==> config.mk <==
export PLATFORM = asap7
export DESIGN_NAME = fifo_uart_tx
export DESIGN_NICKNAME = d
export VERILOG_FILES = /design/src/rtl/fifo_uart_tx.sv
export SDC_FILE = /design/constraint.sdc
export NUM_CORES = 1
export LEC_CHECK = 0
export ABC_AREA = 1
export BUFFER_PORTS_ARGS = -buffer_cell BUFx2_ASAP7_75t_R
export CORE_MARGIN = 1
export CORE_UTILIZATION = 45
export CORNER = BC
export CTS_BUF_LIST = BUFx8_ASAP7_75t_R
export CTS_CLUSTER_SIZE = 14
export DETAILED_ROUTE_END_ITERATION = 7
export GPL_TIMING_DRIVEN = 0
export HOLD_SLACK_MARGIN = 8.0
export PLACE_DENSITY = 0.69
export SLEW_MARGIN = 10
export SYNTH_ARGS = -nofsm -noshare
export SYNTH_HDL_FRONTEND = slang
export SYNTH_SLANG_ARGS = --single-unit
==> constraint.sdc <==
# times in ps, capacitances in fF
create_clock -name clk -period 229 [get_ports clk]
set_clock_uncertainty 20 [all_clocks]
set_input_delay 45.8 -clock clk [delete_from_list [all_inputs] [get_ports clk]]
set_output_delay 45.8 -clock clk [all_outputs]
set_load 2 [all_outputs]
==> src/rtl/fifo_uart_tx.sv <==
// -----------------------------------------------------------------------------
// fifo_uart_tx
//
// Drain stage for an 8-deep x 8-bit synchronous FIFO. Pops one byte at a time
// and sends it on tx as an asynchronous serial frame:
//   start bit (0), 8 data bits LSB first, optional parity bit, 1 or 2 stop
//   bits (1).
// The FIFO is shared with an upstream writer, and a write inside the FIFO
// wins over a read in the same cycle. A read request that collides with a
// write is therefore held until it is actually accepted.
//
// Parameters
//   CLKS_PER_BIT  clk cycles per serial bit (2..65535)
//   STOP_BITS     number of stop bits (1 or 2)
//   PARITY_EN     1 = parity bit follows data bit 7
//   PARITY_ODD    0 = even parity, 1 = odd parity (only used with PARITY_EN)
//
// Ports
//   clk         in   system clock, rising edge
//   rst         in   synchronous, active-low reset
//   en          in   1 = new frames may start; a frame in flight always ends
//   fifo_empty  in   FIFO empty flag
//   fifo_we     in   FIFO write enable (the same signal that drives the FIFO)
//   fifo_dout   in   FIFO read data, valid the cycle after an accepted read
//   fifo_re     out  FIFO read enable (registered)
//   tx          out  serial line (registered, idles high)
//   busy        out  1 whenever the FSM is not idle
//   frame_done  out  1-cycle pulse in the last cycle of the final stop bit
//   bytes_sent  out  frames completed since reset, wraps 0xFFFF -> 0
// -----------------------------------------------------------------------------
module fifo_uart_tx #(
  parameter int unsigned CLKS_PER_BIT = 16,
  parameter int unsigned STOP_BITS    = 1,
  parameter int unsigned PARITY_EN    = 0,
  parameter int unsigned PARITY_ODD   = 0
) (
  input  logic        clk,
  input  logic        rst,
  input  logic        en,
  input  logic        fifo_empty,
  input  logic        fifo_we,
  input  logic [7:0]  fifo_dout,
  output logic        fifo_re,
  output logic        tx,
  output logic        busy,
  output logic        frame_done,
  output logic [15:0] bytes_sent
);

  typedef enum logic [2:0] {
    IDLE,
    REQ,
    LOAD,
    START,
    DATA,
    PARITY,
    STOP
  } state_t;

  localparam logic [15:0] BAUD_LAST = 16'(CLKS_PER_BIT - 1);
  localparam logic [2:0]  STOP_LAST = 3'(STOP_BITS - 1);
  localparam logic        USE_PAR   = (PARITY_EN != 0);
  localparam logic        PAR_ODD   = (PARITY_ODD != 0);

  state_t      state, state_nxt;
  logic [15:0] baud, baud_nxt;       // cycle within the current bit
  logic [2:0]  bit_cnt, bit_nxt;     // data bit index, reused as stop bit index
  logic [7:0]  shift, shift_nxt;     // bit 0 is the data bit on the line
  logic        parity_bit, parity_nxt;
  logic        tx_nxt;
  logic        re_nxt;
  logic [15:0] bytes_nxt;
  logic        baud_done;

  assign baud_done = (baud == BAUD_LAST);
  assign busy      = (state != IDLE);

  // ---------------------------------------------------------------------------
  // State and datapath registers
  // ---------------------------------------------------------------------------
  // NOTE: synchronous reset: rst is sampled only on the clock edge, so it sits
  // inside the clocked branch and is not in the sensitivity list. Every
  // register is reset, including the shift register, so a frame aborted by
  // reset leaves nothing behind.
  always_ff @(posedge clk) begin
    if (!rst) begin
      state      <= IDLE;
      baud       <= '0;
      bit_cnt    <= '0;
      shift      <= '0;
      parity_bit <= 1'b0;
      tx         <= 1'b1;
      fifo_re    <= 1'b0;
      bytes_sent <= '0;
    end else begin
      state      <= state_nxt;
      baud       <= baud_nxt;
      bit_cnt    <= bit_nxt;
      shift      <= shift_nxt;
      parity_bit <= parity_nxt;
      tx         <= tx_nxt;
      fifo_re    <= re_nxt;
      bytes_sent <= bytes_nxt;
    end
  end

  // ---------------------------------------------------------------------------
  // Next-state and next-value logic
  // tx is registered, so the value for the first cycle of a bit is computed
  // here on the edge that enters that bit.
  // ---------------------------------------------------------------------------
  // NOTE: every signal written in this block gets its default first, so no
  // path leaves a signal unassigned and no latch is inferred.
  always_comb begin
    state_nxt  = state;
    baud_nxt   = baud + 16'd1;
    bit_nxt    = bit_cnt;
    shift_nxt  = shift;
    parity_nxt = parity_bit;
    tx_nxt     = tx;
    re_nxt     = fifo_re;
    bytes_nxt  = bytes_sent;
    frame_done = 1'b0;

    unique case (state)
      IDLE: begin
        baud_nxt = '0;
        tx_nxt   = 1'b1;
        re_nxt   = 1'b0;
        if (en && !fifo_empty) begin
          re_nxt    = 1'b1;
          state_nxt = REQ;
        end
      end

      // The FIFO samples fifo_re on this edge. A simultaneous write makes the
      // FIFO drop the read, so the request is held until a write-free edge.
      // en is deliberately ignored: a pending read is never cancelled.
      REQ: begin
        baud_nxt = '0;
        if (!fifo_we) begin
          re_nxt    = 1'b0;
          state_nxt = LOAD;
        end
      end

      // fifo_dout is valid now (one cycle after the accepted read).
      LOAD: begin
        baud_nxt   = '0;
        shift_nxt  = fifo_dout;
        parity_nxt = (^fifo_dout) ^ PAR_ODD;
        tx_nxt     = 1'b0;
        state_nxt  = START;
      end

      START: begin
        if (baud_done) begin
          baud_nxt  = '0;
          bit_nxt   = '0;
          tx_nxt    = shift[0];
          state_nxt = DATA;
        end
      end

      DATA: begin
        if (baud_done) begin
          baud_nxt = '0;
          if (bit_cnt == 3'd7) begin
            bit_nxt = '0;
            if (USE_PAR) begin
              tx_nxt    = parity_bit;
              state_nxt = PARITY;
            end else begin
              tx_nxt    = 1'b1;
              state_nxt = STOP;
            end
          end else begin
            bit_nxt   = bit_cnt + 3'd1;
            shift_nxt = {1'b0, shift[7:1]};
            tx_nxt    = shift[1];
          end
        end
      end

      PARITY: begin
        if (baud_done) begin
          baud_nxt  = '0;
          bit_nxt   = '0;
          tx_nxt    = 1'b1;
          state_nxt = STOP;
        end
      end

      STOP: begin
        tx_nxt = 1'b1;
        if (baud_done) begin
          baud_nxt = '0;
          if (bit_cnt == STOP_LAST) begin
            frame_done = 1'b1;
            bytes_nxt  = bytes_sent + 16'd1;
            bit_nxt    = '0;
            state_nxt  = IDLE;
          end else begin
            bit_nxt = bit_cnt + 3'd1;
          end
        end
      end

      default: begin
        state_nxt = IDLE;
        tx_nxt    = 1'b1;
        re_nxt    = 1'b0;
      end
    endcase
  end

endmodule

# [Word-level counts from Yosys, hierarchy flattened]
# Index checks and enable logic that the tools add are counted.
[word_totals] romBits=0 latch_bits=0 reg_bits=48 output_inout_bits=20 ram_bits=0 word_cells=78 mem_count=0
[classes] reduce_logical=17 add_sub_neg=3 n_eq_ne=18 div=0 shift=0 n_mul=0 n_lt_le_gt_ge=0 bitwise=2 mux=31
[ops] cell="$mux W3" count=13
[ops] cell="$add A16 B1 Y16 const B" count=2
[ops] cell="$pmux W16 S2" count=1
[ops] cell="$pmux W3 S7" count=1
[ops] cell="$ne A2 B2 Y1 const B" count=9
[ops] cell="$eq A16 B4 Y1 const B" count=1
[ops] cell="$mux W16" count=1
[ops] cell="$mux W8" count=2
[ops] cell="$pmux W8 S2" count=1
[ops] cell="$eq A3 B3 Y1 const B" count=4
[ops] cell="$mux W1" count=9
[ops] cell="$pmux W3 S3" count=1
[ops] cell="$reduce_and A4 Y1" count=2
[ops] cell="$reduce_and A8 Y1" count=1
[ops] cell="$eq A3 B2 Y1 const B" count=2
[ops] cell="$logic_not A3 Y1" count=2
[ops] cell="$reduce_and A3 Y1" count=2
[ops] cell="$reduce_bool A3 Y1" count=2
[ops] cell="$pmux W1 S5" count=1
[ops] cell="$reduce_or A5 Y1" count=1
[ops] cell="$reduce_or A4 Y1" count=1
[ops] cell="$add A3 B1 Y3 const B" count=1
[ops] cell="$eq A3 B1 Y1 const B" count=1
[ops] cell="$pmux W1 S3" count=1
[ops] cell="other kinds (8)" count=9

# [Logic depth before layout (Yosys ltp)]
# Gate-level depths: netlist (run 1).
[logic_depth] word_depth=4 ltp_mapped=10 depth_no_buf=8

# [Worst setup path before layout (run 1)]
# OpenSTA, ideal clock, no wires.
[synth_path] path_type="register to register" from="reg bytes_sent[0]" to="reg bytes_sent[9]" stages_incl_launch_ff=8 period_less_slack_ps=219.8 setup_ps=13.8 t_arrival_ps=186.0 path_slack_ps=9.2 path_buffers=0 required_ps=195.2 path_cell_list="DFFHQNx1 NOR2x1 NAND2x1 NOR2x1 AND2x2 XOR2x2 NAND2x1 AOI21x1"
[synth_between] elab_chain_len=1
[synth_rtl] element="start: declaration" line="47" rtl="output logic [15:0] bytes_sent"
[synth_rtl] element="start signal: assignment" line="103" rtl="bytes_sent <= bytes_nxt;"
[synth_rtl] element="$add A16 B1 Y16" line="200" rtl="bytes_nxt = bytes_sent + 16'd1;"
# No other way between the ends.
# A chain may end at the register's enable or synchronous reset.

# [Worst setup path in the final report (run 1)]
[layout_path] from="reg baud[8]" to="out frame_done"
[layout_between] elab_chain_len=3
[layout_rtl] element="start: declaration" line="66" rtl="logic [15:0] baud, baud_nxt;"
[layout_rtl] element="start signal: assignment" line="97" rtl="baud <= baud_nxt;"
[layout_rtl] element="$eq A16 B4 Y1" line="75" rtl="assign baud_done = (baud == BAUD_LAST);"
[layout_rtl] element="$mux W1" line="196" rtl="if (baud_done) begin"
[layout_rtl] element="$mux W1" line="125" rtl="unique case (state)"
[layout_rtl] element="end: declaration" line="46" rtl="output logic frame_done,"
# No other way between the ends.

==> flow_summary.yaml, run 1 <==
critical_path:
  worstPathArrival_ps: 173
  crit_path_end_kind: "output pin"
  required_ps: 163
  start_kind: "register"
  criticalPathCategory: "register to output pin"
  critPathMaxFanout: 2
flow_run:
  maxCapViolations: 0
detailed_routing:
  wl_m4_um: 40
  vias_per_cell: 6.06
  drc: 0
  routed_wl_um: 867
  ant_nets: 0
  drt-wirelength-per-cell_um: 1.58
  via_count: 3322
  wl_m2_um: 384
  dr.first_iter.drc_count: 34
  wl_m3_um: 423
  drt_first_pass_iters: 3
timing:
  setup_slack_ps: -9.97
  fin_crit_sh_pct: 104
  setup_viol: 1
  clock.fmax_mhz: 4180
  tightest_slew_ps: 73.0
  setup_tns_ps: -9.97
  rsz0062_at_grt: "yes"
  slew_headroom_pct: 77.2
  maxSlewViolCount: 0
  hold_viol: 0
  min_period_ps: 239
pwr:
  p_per_area_nw_per_um2: 15100
  max-vdd-ir-drop_mv: 5.57
  leakage_nw: 41.5
  power_mw: 0.894
finish:
  design_area_sq_um: 59.4
  final_nets: 482
  drive_gt1_share_pct: 38.7
  fillCellCount: 608
  layout_common_cells: "47 x INVx1, 43 x NAND2x1, 41 x DFFHQNx1"
  area_growth_syn_to_layout_pct: 16.0
  antenna_cells: 0
  final_common_cell: "INVx1"
place:
  gp_congestion: 0.532
  hpwl_um: 640
  portBuffers: 31
  postPlaceCellArea_sq_um: 55.7
min_path:
  worst_hold_path_type: "input port to register"
floorplanning:
  die_w_um: 12.7
  num_io_pins: 33
  start_util_pct: 45.7
  dieArea_sq_um: 160
  die_h_um: 12.7
  num_rows: 39
  core_area_sq_um: 112
yosys:
  synth-async-reset-ratio_pct: 0
  syn_area_sq_um: 51.2
  synth_seq_cells: 48
  ys_types: 31
  yosysTopAreaCellShare_pct: 27.4
  synth_comb_area_leader: "simple AND/OR/NAND/NOR gates"
  synthSimpleGateAreaFrac_pct: 38.0
  synth_nets: 419
  synth_warnings: 1
  synth_compound_area_share_pct: 19.4
  yosys.area_share.xor_xnor_pct: 6.89
  ys_seq_area_share_pct: 27.4
  synth_area_leaders: "DFFHQNx1 27%, AOI21x1 8.0%, NAND2x1 7.9%"
  yosysTopAreaCell: "DFFHQNx1"
  synthAdderAreaFrac_pct: 0
  synthFlopType: "DFFHQNx1"
  syn_avg_cell_area_sq_um: 0.126
  syn-instance-count: 406
grt:
  grt_overflow: 0
  grt_max_degree: 16
  grt_use_total_pct: 6.70
  grt_pass1_wl_um: 1440
  grt_pass1_vias: 3262
clock_tree:
  worstSkewPairLatency_ps: 39
  cts_max_path_buffers: 2
  root_buffer: "BUFx8"
  cts_tree: "built"
  cts.reportedPaths.clkPinSlew_ps: 15
  cts_made_buffers: 5
  clock_sinks: 48
  cts.htree.levels: 2
status:
  status: "finished, violations left"
  violations: "negative setup slack"
## per-stage QoR
step | util, % | setup slack (ps) | std cells | hold slack, ps
2_1_floorplan | - | 9.19 | 406 | 21.7
3_3_place_gp | 49.7 | -7.01 | 515 | 22.6
3_5_place_dp | 49.7 | -7.53 | 515 | 23.1
4_1_cts | 52.4 | -12.5 | 541 | 9.93
5_1_grt | 53.0 | -16.1 | 548 | 9.40
6_report | 53.0 | -9.97 | 548 | 9.96
## power breakdown
group	internal [mW]	switching (mW)
clock network	0.106	0.116
registers	0.356	0.00827
logic	0.116	0.193
## logic make-up (layout without fill, tap and decap cells)
logic type / count (synthesis) / count (layout)
AO/OA/AOI/OAI: 88 / 88
XOR/XNOR: 22 / 22
AND/OR/NAND/NOR: 182 / 182
flip-flops: 48 / 48
buffers and inverters: 66 / 130
## timing repair
item | 4_1_cts | 5_1_grt
pin swaps | 5 | 6
cloned | 0 | 1
gates resized for setup | 12 | 5
hold endpoints to repair | 1 | 0
setup buffers | 17 | 8
hold buffers | 1 | 0
setup endpoints to repair | 13 | 24
## cell usage after synthesis (9+ instances only)
cell type	instances
NAND2x1	46
AND2x2	24
OAI21x1	34
DFFHQNx1	48
NOR2x1	42
INVx1	47
NOR2x2	18
AND3x1	9
XOR2x2	18
NAND3x1	16
NAND2x2	15
AO21x1	12
AOI21x1	35
## registers in the layout (all words and copies together), names as in the netlist
register    flops
state           3
tx              1
bit_cnt         3
fifo_re         1
shift           8
bytes_sent     16
baud           16
## final timing paths
path              startpoint          to  slack [ps]  cells past startpoint
setup reg to reg    state[1]    baud[11]           5                      8
hold reg to reg     shift[2]    shift[2]          23                      3
hold / removal           rst          tx          10                      2
setup / recovery     baud[8]  frame_done         -10                      7
## layout make-up
cell class	instances	area, sq um	area share, %
multi-input combinational	292	33.2	55.9
inverter	50	2.26	3.81
buffer	14	1.79	3.02
tap	78	2.27	3.83
timing repair buffer	58	4.68	7.88
clock inverter	3	0.219	0.368
sequential	48	14.1	23.7
clock buffer	5	0.875	1.47
## per-layer routing
layer  vias up  part of all wire (%)  global-route usage, %
M1        1409                     -                      -
M5           0                   2.1                   1.55
M6           0                     0                      0
M2        1816                    44                   15.8
M3          77                    49                   13.4
M7           -                     0                      0
M4          20                   4.6                   1.84
## worst max-delay path, stage by stage (launching register included)
cell and delay, ps:
DFFHQNx2 47, NAND2x2 13, NOR2x1 11, NAND2x1 12, NOR3x1 12, NAND3x1 14
INVx1 10, BUFx3 15
Power figures use the tool's default switching activity.
==> run 2: changes to the inputs <==
- CTS_BUF_LIST: BUFx8_ASAP7_75t_R -> not set
- SETUP_SLACK_MARGIN: not set -> 50.0
==> run 2 against run 1 <==
  * The flow still finishes with violations (negative setup slack)
  * First-iteration DRC count increased by 5.9%
  * Utilization is 8.0 points higher
  * Die area is the same
  * Register-to-register slack lost 8 ps
  * Largest cell class unchanged
  * Highest routed layer unchanged
==> flow_summary.yaml, run 2 (synthesis results as in run 1) <==
status:
  status: "finished, violations left"
  violations: "negative setup slack"
critical_path:
  critPathMaxFanout: 2
  max_stage_delay_ps: 40
  cpLargestDelayFamily: "simple AND/OR/NAND/NOR gates"
  required_ps: 163
  cp.depth: 8
  crit_path_end_kind: "output pin"
  criticalPathCategory: "register to output pin"
  worstPathArrival_ps: 183
  critPathBufInv: 3
  start_kind: "register"
  reg2reg_depth: 11
  crit_slowest_cell: "DFFHQNx1"
  timing.critical_path.cells: "BUFx6f, NAND2x2, NOR2x1, NAND2x1, NOR3x1, NAND3x1, INVx1, BUFx3"
place:
  gp_congestion: 0.541
  dpl_worst_slack_ps: -1.84
  hpwl_um: 639
  portBuffers: 31
  dp.cells: 515
finish:
  multiInputGateArea_sq_um: 34.4
  antenna_cells: 0
  area_growth_syn_to_layout_pct: 33.6
  top_regs: "baud: 16 flops, bytes_sent: 16 flops, shift: 8 flops"
  layoutNonFillerInstCount: 618
  drive_gt1_share_pct: 52.2
  fillCellCount: 582
  final_common_cell: "BUFx3"
  ff_latch_area_sq_um: 14.1
  layout_common_cells: "93 x BUFx3, 41 x DFFHQNx1, 36 x NOR2x1"
  final_nets: 552
floorplanning:
  die_h_um: 12.7
  num_rows: 39
  dieArea_sq_um: 160
  core_area_sq_um: 112
  die_w_um: 12.7
  start_util_pct: 45.7
  num_io_pins: 33
detailed_routing:
  drt-wirelength-per-cell_um: 1.57
  drt_first_pass_iters: 2
  ant_nets: 0
  routed_wl_um: 970
  dr.first_iter.drc_count: 36
  drc: 0
  vias_per_cell: 5.94
  via_count: 3671
grt:
  grt_pass1_wl_um: 1550
  grt_overflow: 0
  grt_pass1_vias: 3533
  grt_use_total_pct: 7.26
  grt_max_degree: 15
timing:
  slew_headroom_pct: 83.8
  fin_crit_sh_pct: 109
  rsz0062_at_grt: "yes"
  maxSlewViolCount: 0
  setup_slack_ps: -19.8
  hold_viol: 0
  tightest_slew_ps: 51.8
  clock.fmax_mhz: 4020
  min_period_ps: 249
  setup_viol: 10
clock_tree:
  cts_tree: "built"
  clock_sinks: 48
  cts_made_buffers: 5
  cts.htree.levels: 2
  cts_max_path_buffers: 2
  root_buffer: "BUFx4"
  cts.reportedPaths.clkPinSlew_ps: 22
  worstSkewPairLatency_ps: 45
pwr:
  leakage_nw: 55.3
  max-vdd-ir-drop_mv: 7.90
  power_mw: 0.912
  p_per_area_nw_per_um2: 13300
min_path:
  worst_hold_path_type: "input port to register"
  min_path_cells: 4
flow_run:
  maxCapViolations: 0
==> run 2: metal layers <==
| layer | routed length, um | global-route usage [%] |
|---|---|---|
| M2 | 382 | 15.7 |
| M3 | 526 | 15.8 |
| M4 | 37 | 1.72 |
| M5 | 24 | 1.85 |
| M6 | 0 | 0 |
| M7 | 0 | 0 |
==> run 2: worst reg2reg max path: stages, from the launching register on <==
cell and delay [ps]:
DFFHQNx1 51, NOR2x2 14, BUFx3 16, BUFx6f 12, AND2x4 14, NAND2x2 11, NOR2x2 14, NAND2x2 19
NOR2x2 20, BUFx6f 23, NAND2x2 9, AOI21x1 7
==> run 2: final cells by class <==
type | instances | share of cell area (%)
Tap cell | 78 | 3.33
Inverter | 50 | 3.63
Clock buffer | 8 | 1.30
Multi-Input combinational cell | 292 | 50.3
Sequential cell | 48 | 20.6
Buffer | 16 | 3.24
Timing Repair Buffer | 126 | 17.6
==> run 2: repair_timing <==
item / in CTS / in global routing
hold endpoints to repair: 3 / 0
endpoints found under the setup margin: 65 / 66
hold buffers: 2 / 0
setup buffers: 62 / 29
pin swaps: 28 / 38
cloned: 2 / 0
gates resized for setup: 45 / 36
==> run 2: per-stage QoR <==
step	TNS [ps]	hold WS (ps)	utilization (%)	instance area, sq um
final	-31.8	9.98	61.0	68.4
after global routing	-164	9.70	61.0	68.4
after CTS	-60.7	8.12	57.4	64.3
after detailed placement	-13.6	23.0	50.3	56.3
after global placement	-8.97	22.6	50.3	56.3
after floorplan	0	21.7	-	51.8
==> run 2: final timing paths <==
kind / end / start / slack (ps)
hold / removal: shift[7] / fifo_dout[7] / 10
hold reg to reg: shift[6] / shift[6] / 24
setup / recovery: frame_done / baud[9] / -20
setup reg to reg: bytes_sent[1] / baud[0] / -3
==> run 2: power by group <==
part / total (mW) / internal, mW / switching, mW
Clock: 0.198 / 0.0932 / 0.105
Combinational: 0.351 / 0.147 / 0.204
Sequential: 0.363 / 0.354 / 0.00934
